File: config.mk
export PLATFORM = asap7
export DESIGN_NAME = delay_uart_tx
export DESIGN_NICKNAME = d
export VERILOG_FILES = /design/src/rtl/delay_uart_tx.sv
export SDC_FILE = /design/constraint.sdc
export NUM_CORES = 1
export LEC_CHECK = 0
export ABC_AREA = 1
export BUFFER_PORTS_ARGS = -buffer_cell BUFx3_ASAP7_75t_R
export CAP_MARGIN = 10
export CORE_MARGIN = 1.2
export CORE_UTILIZATION = 50
export CORNER = BC
export DETAILED_ROUTE_END_ITERATION = 8
export PLACE_DENSITY_LB_ADDON = 0.08
export SYNTH_ARGS = -nofsm -noshare
export SYNTH_HDL_FRONTEND = slang
export SYNTH_SLANG_ARGS = --single-unit
File: constraint.sdc
# times in ps, capacitances in fF
create_clock -name clk -period 545 [get_ports clk]
set_input_delay 81.75 -clock clk [delete_from_list [all_inputs] [get_ports clk]]
set_output_delay 81.75 -clock clk [all_outputs]
set_load 10 [all_outputs]
File: src/rtl/delay_uart_tx.sv
// Byte FIFO feeding an 8N1 UART serializer, fed by the delay-line shift register.
// Define DELAY_UART_PARITY_EN to insert an even-parity bit between data and stop.
`timescale 1ns/1ps
module delay_uart_tx #(
  parameter int CLKS_PER_BIT = 16,
  parameter int FIFO_DEPTH   = 4
) (
  input  logic                          clk,
  input  logic                          rst_n,
  input  logic [7:0]                    in_data,
  input  logic                          in_valid,
  output logic                          in_ready,
  output logic                          tx,
  output logic                          busy,
  output logic [$clog2(FIFO_DEPTH):0]   fifo_level
);

  localparam int AW = $clog2(FIFO_DEPTH);
  localparam int LW = AW + 1;
  localparam int BW = $clog2(CLKS_PER_BIT);

  typedef enum logic [2:0] {
    S_IDLE,
    S_START,
    S_DATA,
`ifdef DELAY_UART_PARITY_EN
    S_PARITY,
`endif
    S_STOP
  } state_t;

  // ---------------- FIFO ----------------
  logic [7:0]    mem [FIFO_DEPTH];
  logic [AW-1:0] wr_ptr, rd_ptr;
  logic [LW-1:0] level_d;
  logic          push, pop;
  logic [7:0]    head;

  assign push = in_valid && in_ready;
  assign head = mem[rd_ptr];

  always_comb begin
    level_d = fifo_level;
    case ({push, pop})
      2'b10:   level_d = fifo_level + LW'(1);
      2'b01:   level_d = fifo_level - LW'(1);
      default: level_d = fifo_level;
    endcase
  end

  always_ff @(posedge clk) begin
    if (push) mem[wr_ptr] <= in_data;
  end

  // Ready is precomputed from next level so pop never reaches it combinationally.
  always_ff @(posedge clk or negedge rst_n) begin
    if (!rst_n) begin
      wr_ptr     <= '0;
      rd_ptr     <= '0;
      fifo_level <= '0;
      in_ready   <= 1'b1;
    end else begin
      if (push) wr_ptr <= wr_ptr + AW'(1);
      if (pop)  rd_ptr <= rd_ptr + AW'(1);
      fifo_level <= level_d;
      in_ready   <= (level_d != LW'(FIFO_DEPTH));
    end
  end

  // ---------------- serializer ----------------
  state_t        state, state_d;
  logic [BW-1:0] baud, baud_d;
  logic [2:0]    bit_cnt, bit_d;
  logic [7:0]    shreg, shreg_d;
  logic          tx_d;
  logic          baud_end;
  logic          fifo_nonempty;

  assign baud_end      = (baud == BW'(CLKS_PER_BIT - 1));
  assign fifo_nonempty = (fifo_level != '0);

`ifdef DELAY_UART_PARITY_EN
  logic par, par_d;
`endif

  always_comb begin
    state_d = state;
    baud_d  = baud_end ? '0 : baud + BW'(1);
    bit_d   = bit_cnt;
    shreg_d = shreg;
    pop     = 1'b0;
`ifdef DELAY_UART_PARITY_EN
    par_d   = par;
`endif
    case (state)
      S_IDLE: begin
        baud_d = '0;
        if (fifo_nonempty) begin
          pop     = 1'b1;
          state_d = S_START;
          bit_d   = '0;
          shreg_d = head;
`ifdef DELAY_UART_PARITY_EN
          par_d   = ^head;
`endif
        end
      end
      S_START: begin
        if (baud_end) state_d = S_DATA;
      end
      S_DATA: begin
        if (baud_end) begin
          if (bit_cnt == 3'd7) begin
`ifdef DELAY_UART_PARITY_EN
            state_d = S_PARITY;
`else
            state_d = S_STOP;
`endif
          end else begin
            shreg_d = {1'b0, shreg[7:1]};
            bit_d   = bit_cnt + 3'd1;
          end
        end
      end
`ifdef DELAY_UART_PARITY_EN
      S_PARITY: begin
        if (baud_end) state_d = S_STOP;
      end
`endif
      S_STOP: begin
        // Chain straight into the next start bit when more bytes are queued.
        if (baud_end) begin
          if (fifo_nonempty) begin
            pop     = 1'b1;
            state_d = S_START;
            bit_d   = '0;
            shreg_d = head;
`ifdef DELAY_UART_PARITY_EN
            par_d   = ^head;
`endif
          end else begin
            state_d = S_IDLE;
          end
        end
      end
      default: begin
        state_d = S_IDLE;
        baud_d  = '0;
      end
    endcase

    // Line level is decoded from the next state so tx leaves a flop.
    case (state_d)
      S_START:  tx_d = 1'b0;
      S_DATA:   tx_d = shreg_d[0];
`ifdef DELAY_UART_PARITY_EN
      S_PARITY: tx_d = par;
`endif
      default:  tx_d = 1'b1;
    endcase
  end

  always_ff @(posedge clk or negedge rst_n) begin
    if (!rst_n) begin
      state   <= S_IDLE;
      baud    <= '0;
      bit_cnt <= '0;
      shreg   <= '0;
      tx      <= 1'b1;
      busy    <= 1'b0;
    end else begin
      state   <= state_d;
      baud    <= baud_d;
      bit_cnt <= bit_d;
      shreg   <= shreg_d;
      tx      <= tx_d;
      busy    <= (state_d != S_IDLE);
    end
  end

`ifdef DELAY_UART_PARITY_EN
  always_ff @(posedge clk or negedge rst_n) begin
    if (!rst_n) par <= 1'b0;
    else        par <= par_d;
  end
`endif

endmodule

### Yosys cells after proc, flatten, opt, wreduce, memory -nomap -nowiden

Memory sizes are Yosys's and may differ from the RTL's.
Index checks and enable logic that the tools add are counted.
Widths: inputs -> output; s select.

* flip-flop bits (word level): 28
* RAM bits: 32
* logic and storage cells: 64
* memories: 1

* muxes and demuxes: 26
* $add $sub $neg: 6
* reduce and logical (&&, ||, !) cells: 7
* equal/unequal tests: 13

Memories
* mem: words 4, width 8, rd ports 1, clocked after Yosys merged registers in 0, write ports 1, RTL line 33 `logic [7:0] mem [FIFO_DEPTH];`

Operators with widths (count)
* $mux 8: 4
* $mux 3: 9
* $pmux 8 s3: 1
* $pmux 3 s4: 1
* $eq 3x2->1 const B: 3
* $pmux 3 s3: 1
* $reduce_bool 3->1: 3
* $mux 4: 2
* $add 3x1->3 const B: 2
* $eq 3x1->1 const B: 2
* $ne 2x2->1 const B: 3
* $pmux 3 s2: 1
* $mux 1: 5
* $add 2x1->2 const B: 2
* $add 4x1->4 const B: 1
* $eq 4x4->1 const B: 1
* $pmux 1 s2: 2
* $reduce_and 4->1: 1
* $eq 3x3->1 const B: 1
* $logic_not 3->1: 1
* $ne 3x3->1 const B: 1
* $reduce_or 3->1: 1
* $sub 3x1->3 const B: 1
* $eq 2x1->1 const B: 1
* other kinds (2): 2

### Logic depth before layout (Yosys ltp)

Gate-level depths: netlist (run 1).

* depth after elaboration: 7
* gate-level depth with buffers: 10
* depth with buffers taken out: 10

### Worst setup path after synthesis (run 1)

No wires, ideal clock.

* kind: input to register
* from: input port in_valid
* to: memory mem[1][5]
* required time: 530.0 ps
* buffers on the path: 1
* arrival time: 198.5 ps
* path slack: 331.5 ps
* stages: 7
* cell sequence: AND2x4 INVx6 NOR2x1 NAND2x1 BUFx3 NAND2x1 OA21x2

* cells in the longest elaborated chain, start to end: 3

RTL lines
* start, declared: RTL line 11 `input logic in_valid,`
* $logic_and 1x1->1: RTL line 39 `assign push = in_valid && in_ready;`
* $mux 1: RTL line 52 `if (push) mem[wr_ptr] <= in_data;`
* $mux 1 (implied by the code): RTL line 52
* end, declared: RTL line 33

Every way passes these cells.

### Final worst setup path (run 1)

* from: register rd_ptr[0]
* to: register tx

* cells in the longest elaborated chain, start to end: 5

RTL lines
* start, declared: RTL line 34 `logic [AW-1:0] wr_ptr, rd_ptr;`
* start signal, assigned: RTL line 64 `if (pop) rd_ptr <= rd_ptr + AW'(1);`
* $mem_v2 4x8 (*)
* $mux 8 (*): RTL line 98, 133
* $mux 8: RTL line 132 `if (baud_end) begin`
* $pmux 8 s3 (*): RTL line 95 `case (state)`
* $pmux 1 s2 (*): RTL line 153 `case (state_d)`
* net tx_d: RTL line 75 `logic tx_d;`
* end signal, assigned: RTL line 176 `tx <= tx_d;`
* end, declared: RTL line 13 `output logic tx,`

Mark *: on every way through the listed nets, which the timed path passes. The rest lies on a longest branch. The select of a mux whose other input is x is not followed.
A chain may end at the register's enable or synchronous reset.

==> reports/results.ini, run 1 <==
[outcome]
status = finished clean

[worst_hold_path]
whs_path_depth = 1
min_to = shreg[6]$_DFFE_PN0P_
hold_path.class = register to register
hp-start = shreg[6]$_DFFE_PN0P_

[timing]
maxSlewHeadroom_pct = 61.1
tns_ps = 0
fin_crit_sh_pct = 47.6
drv_slew = 0
rsz0062_at_grt = no
fin_worst_hold_slack_ps = 38.6
finalHoldViolCount = 0
finalSetupViolCount = 0
worstMarginPinSlew_ps = 124
finClkSkew_ps = 4.37
max_freq_ghz = 3.85
fin_crit_ps = 259

[power]
pwr-share-seq_pct = 44.3
power_mw = 0.657
switching_share_pct = 35.1
p_leak_nw = 28.3
peakVddDrop_v = 0.00313
p_clk_share_pct = 20.4
internal-power_mw = 0.426
combPwrFrac_pct = 35.3
p_per_area_nw_per_um2 = 13600
p_sw_mw = 0.231

[synthesis]
syn_area_per_cell_um2 = 0.141
async_flop_share_pct = 45.8
synthCells = 309
synth_flop_cell = DFFHQNx1
synth_comb_area_leader = simple AND/OR/NAND/NOR gates
yosysUniqueCellTypes = 31
ys_seq_area_share_pct = 45.0
post_synth_instance_area_um2 = 43.5
synthSimpleGateAreaFrac_pct = 23.9
yosys_warnings = 1
synth_compound_area_share_pct = 20.8
synth_seq_cells = 59
synthXorXnorAreaFrac_pct = 3.35
synth_fa_ha_area_share_pct = 0

[setup_path]
path_cells = INVx2 > AO21x1 > AO21x1 > AO21x1 > OAI21x1 > AOI21x1 > OAI21x1
reg2reg_depth = 7
slowest_stage = DFFASRHQNx1
cp.arrival_ps = 290
max_stage_delay_ps = 96
critical_path_required_ps = 576
r2r_setup_slack_ps = 286
reg2reg_to = tx$_DFF_PN1_
worstPathMaxFanout = 19
path_common_cell = AO21x1
critical_path_class = register to register
regToRegStartpoint = rd_ptr[0]$_DFFE_PN0P_
worst_setup_path_start_kind = register
end_kind = register

[layout]
finalNonFillerCells = 418
final_area_um2 = 48.4
fill_cells = 445
layout-drive-gt1-share_pct = 26.1
final_nets = 358
antenna_cells = 0
area_delta_synth_final_pct = 11.3

[routing]
m4_wirelength_um = 32
avgViaCountPerCell = 6.25
vias = 2614
m2Wirelength_um = 321
route.m3.wl_um = 293
drt-initial-drc-count = 49
firstDrtPassIters = 2
wl_um = 663
wire_per_inst_um = 1.59
final_antenna_net_count = 0
drc = 0

[clocking]
clk_latency_ps = 45
postCtsSetupRepairBufs = 0
clk_path_buf_depth = 2
numClockSinks = 59
numCtsBuffers = 9
ctsResizeCount = 0
clkSlewWorstSetupHoldPaths_ps = 23
cts-root-buf = BUFx2
cts_hold_buf = 0
htree_levels = 3
cts_tree = done

[placement]
gp_congestion = 0.535
dp_hpwl_um = 468
placed_cell_area_um2 = 46.7
dp_cells = 402
port_buffers = 16

[die]
rows = 33
coreArea_um2 = 82.3
die_w_um = 11.7
dieArea_um2 = 138
start_util_pct = 52.9
ios = 17
die_h_um = 11.7

[global_route]
grt_usage_pct = 6.38
grt_max_degree = 28
grt_overflow = 0
grt_pass1_wl_um = 1130
grt_pass1_vias = 2431

[job]
max_cap_viol_count = 0

[area by class of cell]
cell class                 instances  area [um2]  area share (%)
multi-input combinational        201        20.9            43.1
sequential                        59        19.6            40.4
tap                               66        1.92            3.97
inverter                          33        1.71            3.52
clock buffer                      14        1.63            3.37
timing repair buffer              16        1.40            2.89
tie                               27        1.18            2.44
clock inverter                     2       0.146           0.301
[cells in the mapped netlist, types with 5 or more instances]
library cell   n  area share (%)
NAND2x2        8             2.7
AOI21x1       13             3.5
DFFHQNx1      32              21
BUFx2         10             1.7
AO21x1        29             5.8
NOR2x2         5             1.7
OA21x2        20             4.7
NOR2x1        26             5.2
NAND2x1       47             9.4
INVx2          5            0.67
OAI21x1       13             3.5
DFFASRHQNx1   27              24
AO32x1         6             1.6
XOR2x2         7             2.6
AND2x2         6             1.2
INVx1         24             2.4
AOI22x1        5             1.7
AND3x1         5             1.0
[power by group through the flow]
stage	clock, mW	combinational, mW	sequential (mW)
global placement	0	0.230	0.298
finish	0.134	0.232	0.291
global route	0.141	0.243	0.295
detailed placement	0	0.232	0.297
CTS	0.135	0.233	0.291
floorplan	0	0.222	0.287
[through the flow]
stage	setup WS [ps]	utilization, %
2_1_floorplan	331	-
3_3_place_gp	292	56.7
3_5_place_dp	289	56.7
4_1_cts	284	58.9
5_1_grt	274	58.9
6_report	286	58.9
[critical path: cells and delay by family, from the launching register on]
kind	cells	cell delay, ps
flops	1	96
compound gates	6	91
buf+inv	1	56
[cell families (layout without fill, tap and decap cells)]
logic type      count (synthesis)  in the layout
compound gates                 86             86
xor+xnor                        9              9
buf+inv                        48             65
flops                          59             59
other cells                     1             27
simple gates                  106            106
[registers in the layout, indices dropped and copies added (netlist names)]
name and cells:
shreg 8, busy 1, baud 4, state 2, rd_ptr 2, bit_cnt 3, wr_ptr 2, fifo_level 3
in_ready 1, tx 1, mem 32
[how the worst max path moves through the flow]
| stage | start | endpoint | slack, ps | cells after the start |
|---|---|---|---|---|
| global placement | rd_ptr[0]$_DFFE_PN0P_ | tx$_DFF_PN1_ | 292 | 7 |
| detailed placement | rd_ptr[0]$_DFFE_PN0P_ | tx$_DFF_PN1_ | 289 | 7 |
| global route | rd_ptr[0]$_DFFE_PN0P_ | tx$_DFF_PN1_ | 274 | 7 |
| CTS | rd_ptr[0]$_DFFE_PN0P_ | tx$_DFF_PN1_ | 284 | 7 |
| floorplan | in_valid | mem[1][5]$_DFFE_PP_ | 331 | 7 |
| finish | rd_ptr[0]$_DFFE_PN0P_ | tx$_DFF_PN1_ | 286 | 7 |
[cell usage in the layout, fill, tap and decap left out, drive strengths merged]
master,n
INV,35
NOR2,31
AO21,29
AND2,8
AOI22,5
NAND2,55
AO32,6
XOR2,7
DFFHQN,32
OR2,2
TIEHI,27
OA21,20
AOI21,13
DFFASRHQN,27
AND3,5
BUF,30
XNOR2,2
NAND3,3
OR4,2
OAI21,13
[routing by layer]
layer / track usage (%) / vias to the layer above / part of all wire [%]
M3: 11.4 / 78 / 44
M1: - / 1043 / -
M2: 16.1 / 1472 / 48
M7: 0 / - / 0
M5: 2.20 / 0 / 2.3
M4: 1.78 / 21 / 4.8
M6: 0 / 0 / 0
Note: power is estimated with default switching activity, not from simulation.
==> inputs of run 2 (changes only) <==
Clock period 545 ps to 267 ps, I/O delays scaled along.
==> run 2 against run 1 <==
  * Clock-buffer cell count down 1
  * Via count up 0.15%
  * Worst setup slack worse by 240 ps
==> reports/results.ini, run 2 (synthesis gave the netlist of run 1 again) <==
[outcome]
status = finished clean  ; unchanged

[timing]
fin_crit_ps = 222  ; was 259 ps
finalSetupViolCount = 0  ; unchanged
maxSlewHeadroom_pct = 63.9  ; was 61.1%
max_freq_ghz = 4.50  ; was 3.85 GHz
worstMarginPinSlew_ps = 116  ; was 124 ps
tns_ps = 0  ; unchanged
fin_crit_sh_pct = 83.3  ; was 47.6%
finalHoldViolCount = 0  ; unchanged
fin_worst_hold_slack_ps = 7.30  ; was 38.6 ps
rsz0062_at_grt = no  ; unchanged
drv_slew = 0  ; unchanged
finClkSkew_ps = 4.86  ; was 4.37 ps
fin_ws_ps = 44.7  ; was 286 ps

[clocking]
numClockSinks = 59  ; unchanged
clk_latency_ps = 45  ; about the same
postCtsSetupRepairBufs = 0  ; unchanged
clk_path_buf_depth = 2  ; unchanged
numCtsBuffers = 9  ; unchanged
cts-root-buf = BUFx2  ; unchanged
cts_tree = done  ; unchanged
clkSlewWorstSetupHoldPaths_ps = 25  ; was 23 ps
htree_levels = 3  ; unchanged

[die]
die_h_um = 11.7  ; unchanged
ios = 17  ; unchanged
coreArea_um2 = 82.3  ; unchanged
die_w_um = 11.7  ; unchanged
rows = 33  ; unchanged
dieArea_um2 = 138  ; unchanged
start_util_pct = 52.9  ; unchanged

[layout]
utilization_pct = 59.2  ; was 58.9%
layout-drive-gt1-share_pct = 27.2  ; was 26.1%
antenna_cells = 0  ; unchanged
final_nets = 363  ; was 358
biggestRegsByFlops = mem (32), shreg (8), baud (4)  ; unchanged
final_common_cell = NAND2x1  ; unchanged
largest_reg_flops = 32  ; unchanged
area_delta_synth_final_pct = 11.9  ; was 11.3%
layout_common_cells = NAND2x1, DFFHQNx1, AO21x1  ; unchanged
top_register = mem  ; unchanged
finalNonFillerCells = 423  ; was 418

[setup_path]
cp.arrival_ps = 253  ; was 290 ps
regToRegStartpoint = state[0]$_DFF_PN0_  ; was rd_ptr[0]$_DFFE_PN0P_
critPathLaunch = state[0]$_DFF_PN0_  ; was rd_ptr[0]$_DFFE_PN0P_
r2r_setup_slack_ps = 45  ; was 286 ps
worstPathMaxFanout = 7  ; was 19
critical_path_required_ps = 298  ; was 576 ps
end_kind = register  ; unchanged
critical_path_class = register to register  ; unchanged
worst_setup_path_start_kind = register  ; unchanged

[power]
p_per_area_nw_per_um2 = 27000  ; was 13600 nW/um2
peakVddDrop_v = 0.00597  ; was 0.00313 V
p_leak_nw = 28.7  ; was 28.3 nW

[routing]
firstDrtPassIters = 2  ; unchanged
vias = 2618  ; was 2614
drt-initial-drc-count = 70  ; was 49
final_antenna_net_count = 0  ; unchanged
drc = 0  ; unchanged
avgViaCountPerCell = 6.19  ; was 6.25
wl_um = 651  ; was 663 um
wire_per_inst_um = 1.54  ; was 1.59 um

[global_route]
grt_pass1_vias = 2351  ; was 2431
grt_max_degree = 28  ; unchanged
grt_overflow = 0  ; unchanged
grt_pass1_wl_um = 1080  ; was 1130 um
grt_usage_pct = 6.14  ; was 6.38%

[placement]
gp_congestion = 0.536  ; was 0.535
dp_cells = 406  ; was 402
port_buffers = 16  ; unchanged
dpl_worst_slack_ps = 51.9  ; was 289 ps
dp_hpwl_um = 466  ; was 468 um

[worst_hold_path]
hp-start = in_data[7]  ; was shreg[6]$_DFFE_PN0P_
hold_path.class = input pin to register  ; was register to register

[job]
max_cap_viol_count = 0  ; unchanged

[run 2: changes by cell type in the layout (fill, tap and decap cells not counted), sizes merged]
cell  change
BUF       +4
INV       +1
[run 2: what timing repair did]
item	in CTS	in global routing
gates resized for setup	0	0
hold endpoints to repair	6	0
hold buffers	1	0
[run 2: power breakdown]
group          leakage [nW]  switching (mW)  internal, mW  total, mW
Clock                  1.21           0.129         0.123      0.252
Sequential             7.95          0.0968         0.493      0.590
Combinational          19.5           0.243         0.231      0.474
[run 2: routing by layer]
metal	GRT usage (%)	wire, um	vias to the layer above
M5	2.14	20	0
M6	0	0	0
M4	1.96	42	19
M3	10.4	283	95
M7	0	0	-
M2	15.8	304	1450
M1	-	-	1054
[run 2: cell type report]
type                       count  area [um2]
sequential                    59        19.6
tap                           66        1.92
clock buffer                  13        1.40
inverter                      33        1.71
clock inverter                 3       0.219
fill                         469        33.6
tie                           27        1.18
timing repair buffer          21        1.82
multi-input combinational    201        20.9
[run 2: final timing paths]
kind	to	cells past startpoint
hold reg to reg	shreg[6]$_DFFE_PN0P_	1
setup / recovery	bit_cnt[1]$_DFFE_PN0P_	10
max in group asynchronous	in_ready$_DFF_PN1_	2
setup reg to reg	bit_cnt[1]$_DFFE_PN0P_	10
hold / removal	mem[2][7]$_DFFE_PP_	2
min in group asynchronous	busy$_DFF_PN0_	2
[run 2: per-stage QoR]
step | instance area (um2) | total power, mW
floorplan | 44.7 | 1.04
global placement | 47.0 | 1.07
detailed placement | 47.0 | 1.08
CTS | 48.7 | 1.32
global route | 48.7 | 1.36
finish | 48.7 | 1.32
[run 2: critical path: stages, from the launching register on]
cell and delay (ps):
DFFASRHQNx1 63, INVx2 15, NOR2x2 11, INVx3 10
NOR2x2 10, AND2x4 20, OA21x2 24, NAND2x2 18
INVx5 11, OA21x2 17, NOR2x2 6
==> inputs of run 3 (changes only) <==
Settings changed: ABC_AREA 1 to 0.
Clock period 267 ps to 180 ps, I/O delays scaled along.
==> run 3 against run 2 <==
  * The run now ends with negative setup slack unresolved
  * Worst setup slack got worse by 54 ps
  * Final cell count rose by 5.2%
  * Critical path depth fell by 4
  * Wire length rose by 4.9%
  * Sequential cell count did not move
  * Combinational power rose by 59%
  * Core utilization rose by 6.8 points
  * Die area fell by 4.8%
  * Sequential power rose by 44%
  * Clock-buffer cell count rose by 2
  * Sequential share of layout area fell by 1.9 points
  * Largest power group unchanged
  * Highest routed layer unchanged
==> reports/results.ini, run 3 <==
[clocking]
htree_levels = 3  ; unchanged
numCtsBuffers = 9  ; unchanged
clk_latency_ps = 46  ; was 45 ps
cts_tree = done  ; unchanged
numClockSinks = 59  ; unchanged
cts-root-buf = BUFx2  ; unchanged
clk_path_buf_depth = 2  ; unchanged
clkSlewWorstSetupHoldPaths_ps = 26  ; was 25 ps

[layout]
layout-drive-gt1-share_pct = 40.2  ; was 27.2%
area_delta_synth_final_pct = 25.0  ; was 11.9%
biggestRegsByFlops = mem (32), shreg (8), baud (4)  ; unchanged
antenna_cells = 0  ; unchanged
final_nets = 387  ; was 363
final_area_um2 = 51.1  ; was 48.7 um2
top_register = mem  ; unchanged
final_common_cell = NAND2x1  ; unchanged
utilization_pct = 66.0  ; was 59.2%
fill_cells = 430  ; was 469
largest_reg_flops = 32  ; unchanged
layout_common_cells = NAND2x1, INVx1, BUFx3  ; was NAND2x1, DFFHQNx1, AO21x1

[placement]
port_buffers = 16  ; unchanged
dp_hpwl_um = 476  ; was 466 um
gp_congestion = 0.571  ; was 0.536
placed_cell_area_um2 = 47.5  ; was 47.0 um2

[setup_path]
worstPathMaxFanout = 5  ; was 7
critical_path_buf_inv_count = 1  ; was 3
path_cells = OR4x1 > AOI211x1 > BUFx6f > AND2x4 > AO21x1 > XNOR2x2  ; was INVx2 > NOR2x2 > INVx3 > NOR2x2 > AND2x4 > OA21x2 > NAND2x2 > INVx5 > OA21x2 > NOR2x2
slowest_stage = DFFASRHQNx1  ; unchanged
cp.arrival_ps = 220  ; was 253 ps
crit_family = simple AND/OR/NAND/NOR gates  ; unchanged
worst_setup_path_start_kind = register  ; unchanged
critical_path_required_ps = 211  ; was 298 ps
critical_path_class = register to register  ; unchanged
end_kind = register  ; unchanged
max_stage_delay_ps = 46  ; was 63 ps

[timing]
drv_slew = 0  ; unchanged
maxSlewHeadroom_pct = 82.3  ; was 63.9%
fin_crit_sh_pct = 105  ; was 83.3%
finalSetupViolCount = 14  ; was 0
worstMarginPinSlew_ps = 56.7  ; was 116 ps
finClkSkew_ps = 4.31  ; was 4.86 ps
tns_ps = -86.9  ; was 0 ps
rsz0062_at_grt = yes  ; was no
fin_ws_ps = -9.11  ; was 44.7 ps
finalHoldViolCount = 0  ; unchanged
max_freq_ghz = 5.29  ; was 4.50 GHz
fin_crit_ps = 189  ; was 222 ps

[worst_hold_path]
hold_path.class = input pin to register  ; unchanged

[synthesis]
synthCells = 292  ; was 309
post_synth_instance_area_um2 = 40.9  ; was 43.5 um2
ys_top_cells_by_area = DFFASRHQNx1, DFFHQNx1, NAND2x1, OA21x2, OA211x2  ; was DFFASRHQNx1, DFFHQNx1, NAND2x1, AO21x1, NOR2x1
yosys_warnings = 1  ; unchanged
synth_top_area_cell = DFFASRHQNx1  ; unchanged
async_flop_share_pct = 45.8  ; unchanged
yosysUniqueCellTypes = 29  ; was 31
synth_seq_cells = 59  ; unchanged
synthTopCellsByCount = NAND2x1, INVx1, OA21x2  ; was NAND2x1, DFFHQNx1, AO21x1
ys_seq_area_share_pct = 47.9  ; was 45.0%
syn_area_per_cell_um2 = 0.140  ; was 0.141 um2
yosysMostFrequentCell = NAND2x1  ; unchanged
synth_flop_cell = DFFHQNx1  ; unchanged
synth_top_area_share_pct = 25.0  ; was 23.5%

[power]
p_per_area_nw_per_um2 = 41100  ; was 27000 nW/um2
peakVddDrop_v = 0.00970  ; was 0.00597 V
p_leak_nw = 32.2  ; was 28.7 nW

[job]
max_cap_viol_count = 0  ; unchanged

[die]
die_w_um = 11.4  ; was 11.7 um
start_util_pct = 52.8  ; was 52.9%
ios = 17  ; unchanged
dieArea_um2 = 131  ; was 138 um2
die_h_um = 11.4  ; was 11.7 um
rows = 32  ; was 33
coreArea_um2 = 77.4  ; was 82.3 um2

[global_route]
grt_pass1_vias = 2514  ; was 2351
grt_overflow = 0  ; unchanged
grt_pass1_wl_um = 1140  ; was 1080 um
grt_max_degree = 22  ; was 28
grt_usage_pct = 6.63  ; was 6.14%

[routing]
vias = 2749  ; was 2618
avgViaCountPerCell = 6.18  ; was 6.19
drt-initial-drc-count = 38  ; was 70
wire_per_inst_um = 1.53  ; was 1.54 um
wl_um = 683  ; was 651 um
final_antenna_net_count = 0  ; unchanged
drc = 0  ; unchanged
firstDrtPassIters = 3  ; was 2

[outcome]
status = finished with violations  ; was finished clean
violations = negative setup slack

## run 3: final cells by class
type / instances / area, um2 / share of cell area [%]
clock buffer: 15 / 2.19 / 4.28
multi-input combinational: 176 / 18.6 / 36.4
inverter: 41 / 1.82 / 3.57
tap: 64 / 1.87 / 3.65
sequential: 59 / 19.6 / 38.3
clock inverter: 1 / 0.0729 / 0.143
tie: 27 / 1.18 / 2.31
timing repair buffer: 62 / 5.80 / 11.4
## run 3: metal layers
metal,GRT usage (%),wire [um]
M5,2.50,18
M3,12.6,328
M2,15.5,299
M4,1.91,37
M6,0,0
M7,0,0
## run 3: repair_timing
item,4_1_cts,5_1_grt
setup endpoints to repair,15,19
pin swaps,6,5
endpoints found under the hold margin,58,0
hold buffers,12,0
resized for setup,4,3
setup buffers,1,0
## run 3: worst reg2reg max path: cells and delay by family (launching register included)
family	cells	stage delay [ps]
AND/OR/NAND/NOR	2	55
flip-flops	1	46
buffers and inverters	1	19
AO/OA/AOI/OAI	2	34
XOR/XNOR	1	21
## run 3: cell families (layout without fill, tap and decap cells)
family	count (synthesis)	in the layout	share of synthesized area [%]
flip-flops	59	59	47.9
AND/OR/NAND/NOR	90	90	20.3
AO/OA/AOI/OAI	76	76	20.7
other	1	27	0.107
XOR/XNOR	10	10	3.92
buffers and inverters	56	119	7.13
## run 3: per-stage QoR
stage | hold WS (ps) | instances | power [mW] | worst slack, ps
floorplan | 1.21 | 318 | 1.49 | -32.9
global placement | 34.9 | 416 | 1.60 | -3.93
detailed placement | 34.5 | 416 | 1.60 | -3.88
CTS | 5.19 | 445 | 2.10 | -9.08
global route | 3.30 | 445 | 2.16 | -14.4
finish | 5.68 | 445 | 2.10 | -9.11
## run 3: power breakdown
part	total [mW]	leakage, nW	switching, mW	internal (mW)
sequential	0.848	7.77	0.124	0.724
clock	0.500	1.94	0.190	0.311
combinational	0.754	22.5	0.346	0.409
## run 3: worst paths after layout
path	slack, ps	startpoint	to	depth (start not counted)
worst min-delay path	6	in_data[3]	mem[0][3]$_DFFE_PP_	3
worst max register to register	-9	baud[1]$_DFF_PN0_	fifo_level[1]$_DFF_PN0_	6
worst min register to register	45	mem[2][1]$_DFFE_PP_	mem[2][1]$_DFFE_PP_	2
min in group asynchronous	12	rst_n	tx$_DFF_PN1_	4
max in group asynchronous	119	rst_n	rd_ptr[1]$_DFFE_PN0P_	5
worst max-delay path	-9	baud[1]$_DFF_PN0_	fifo_level[1]$_DFF_PN0_	6
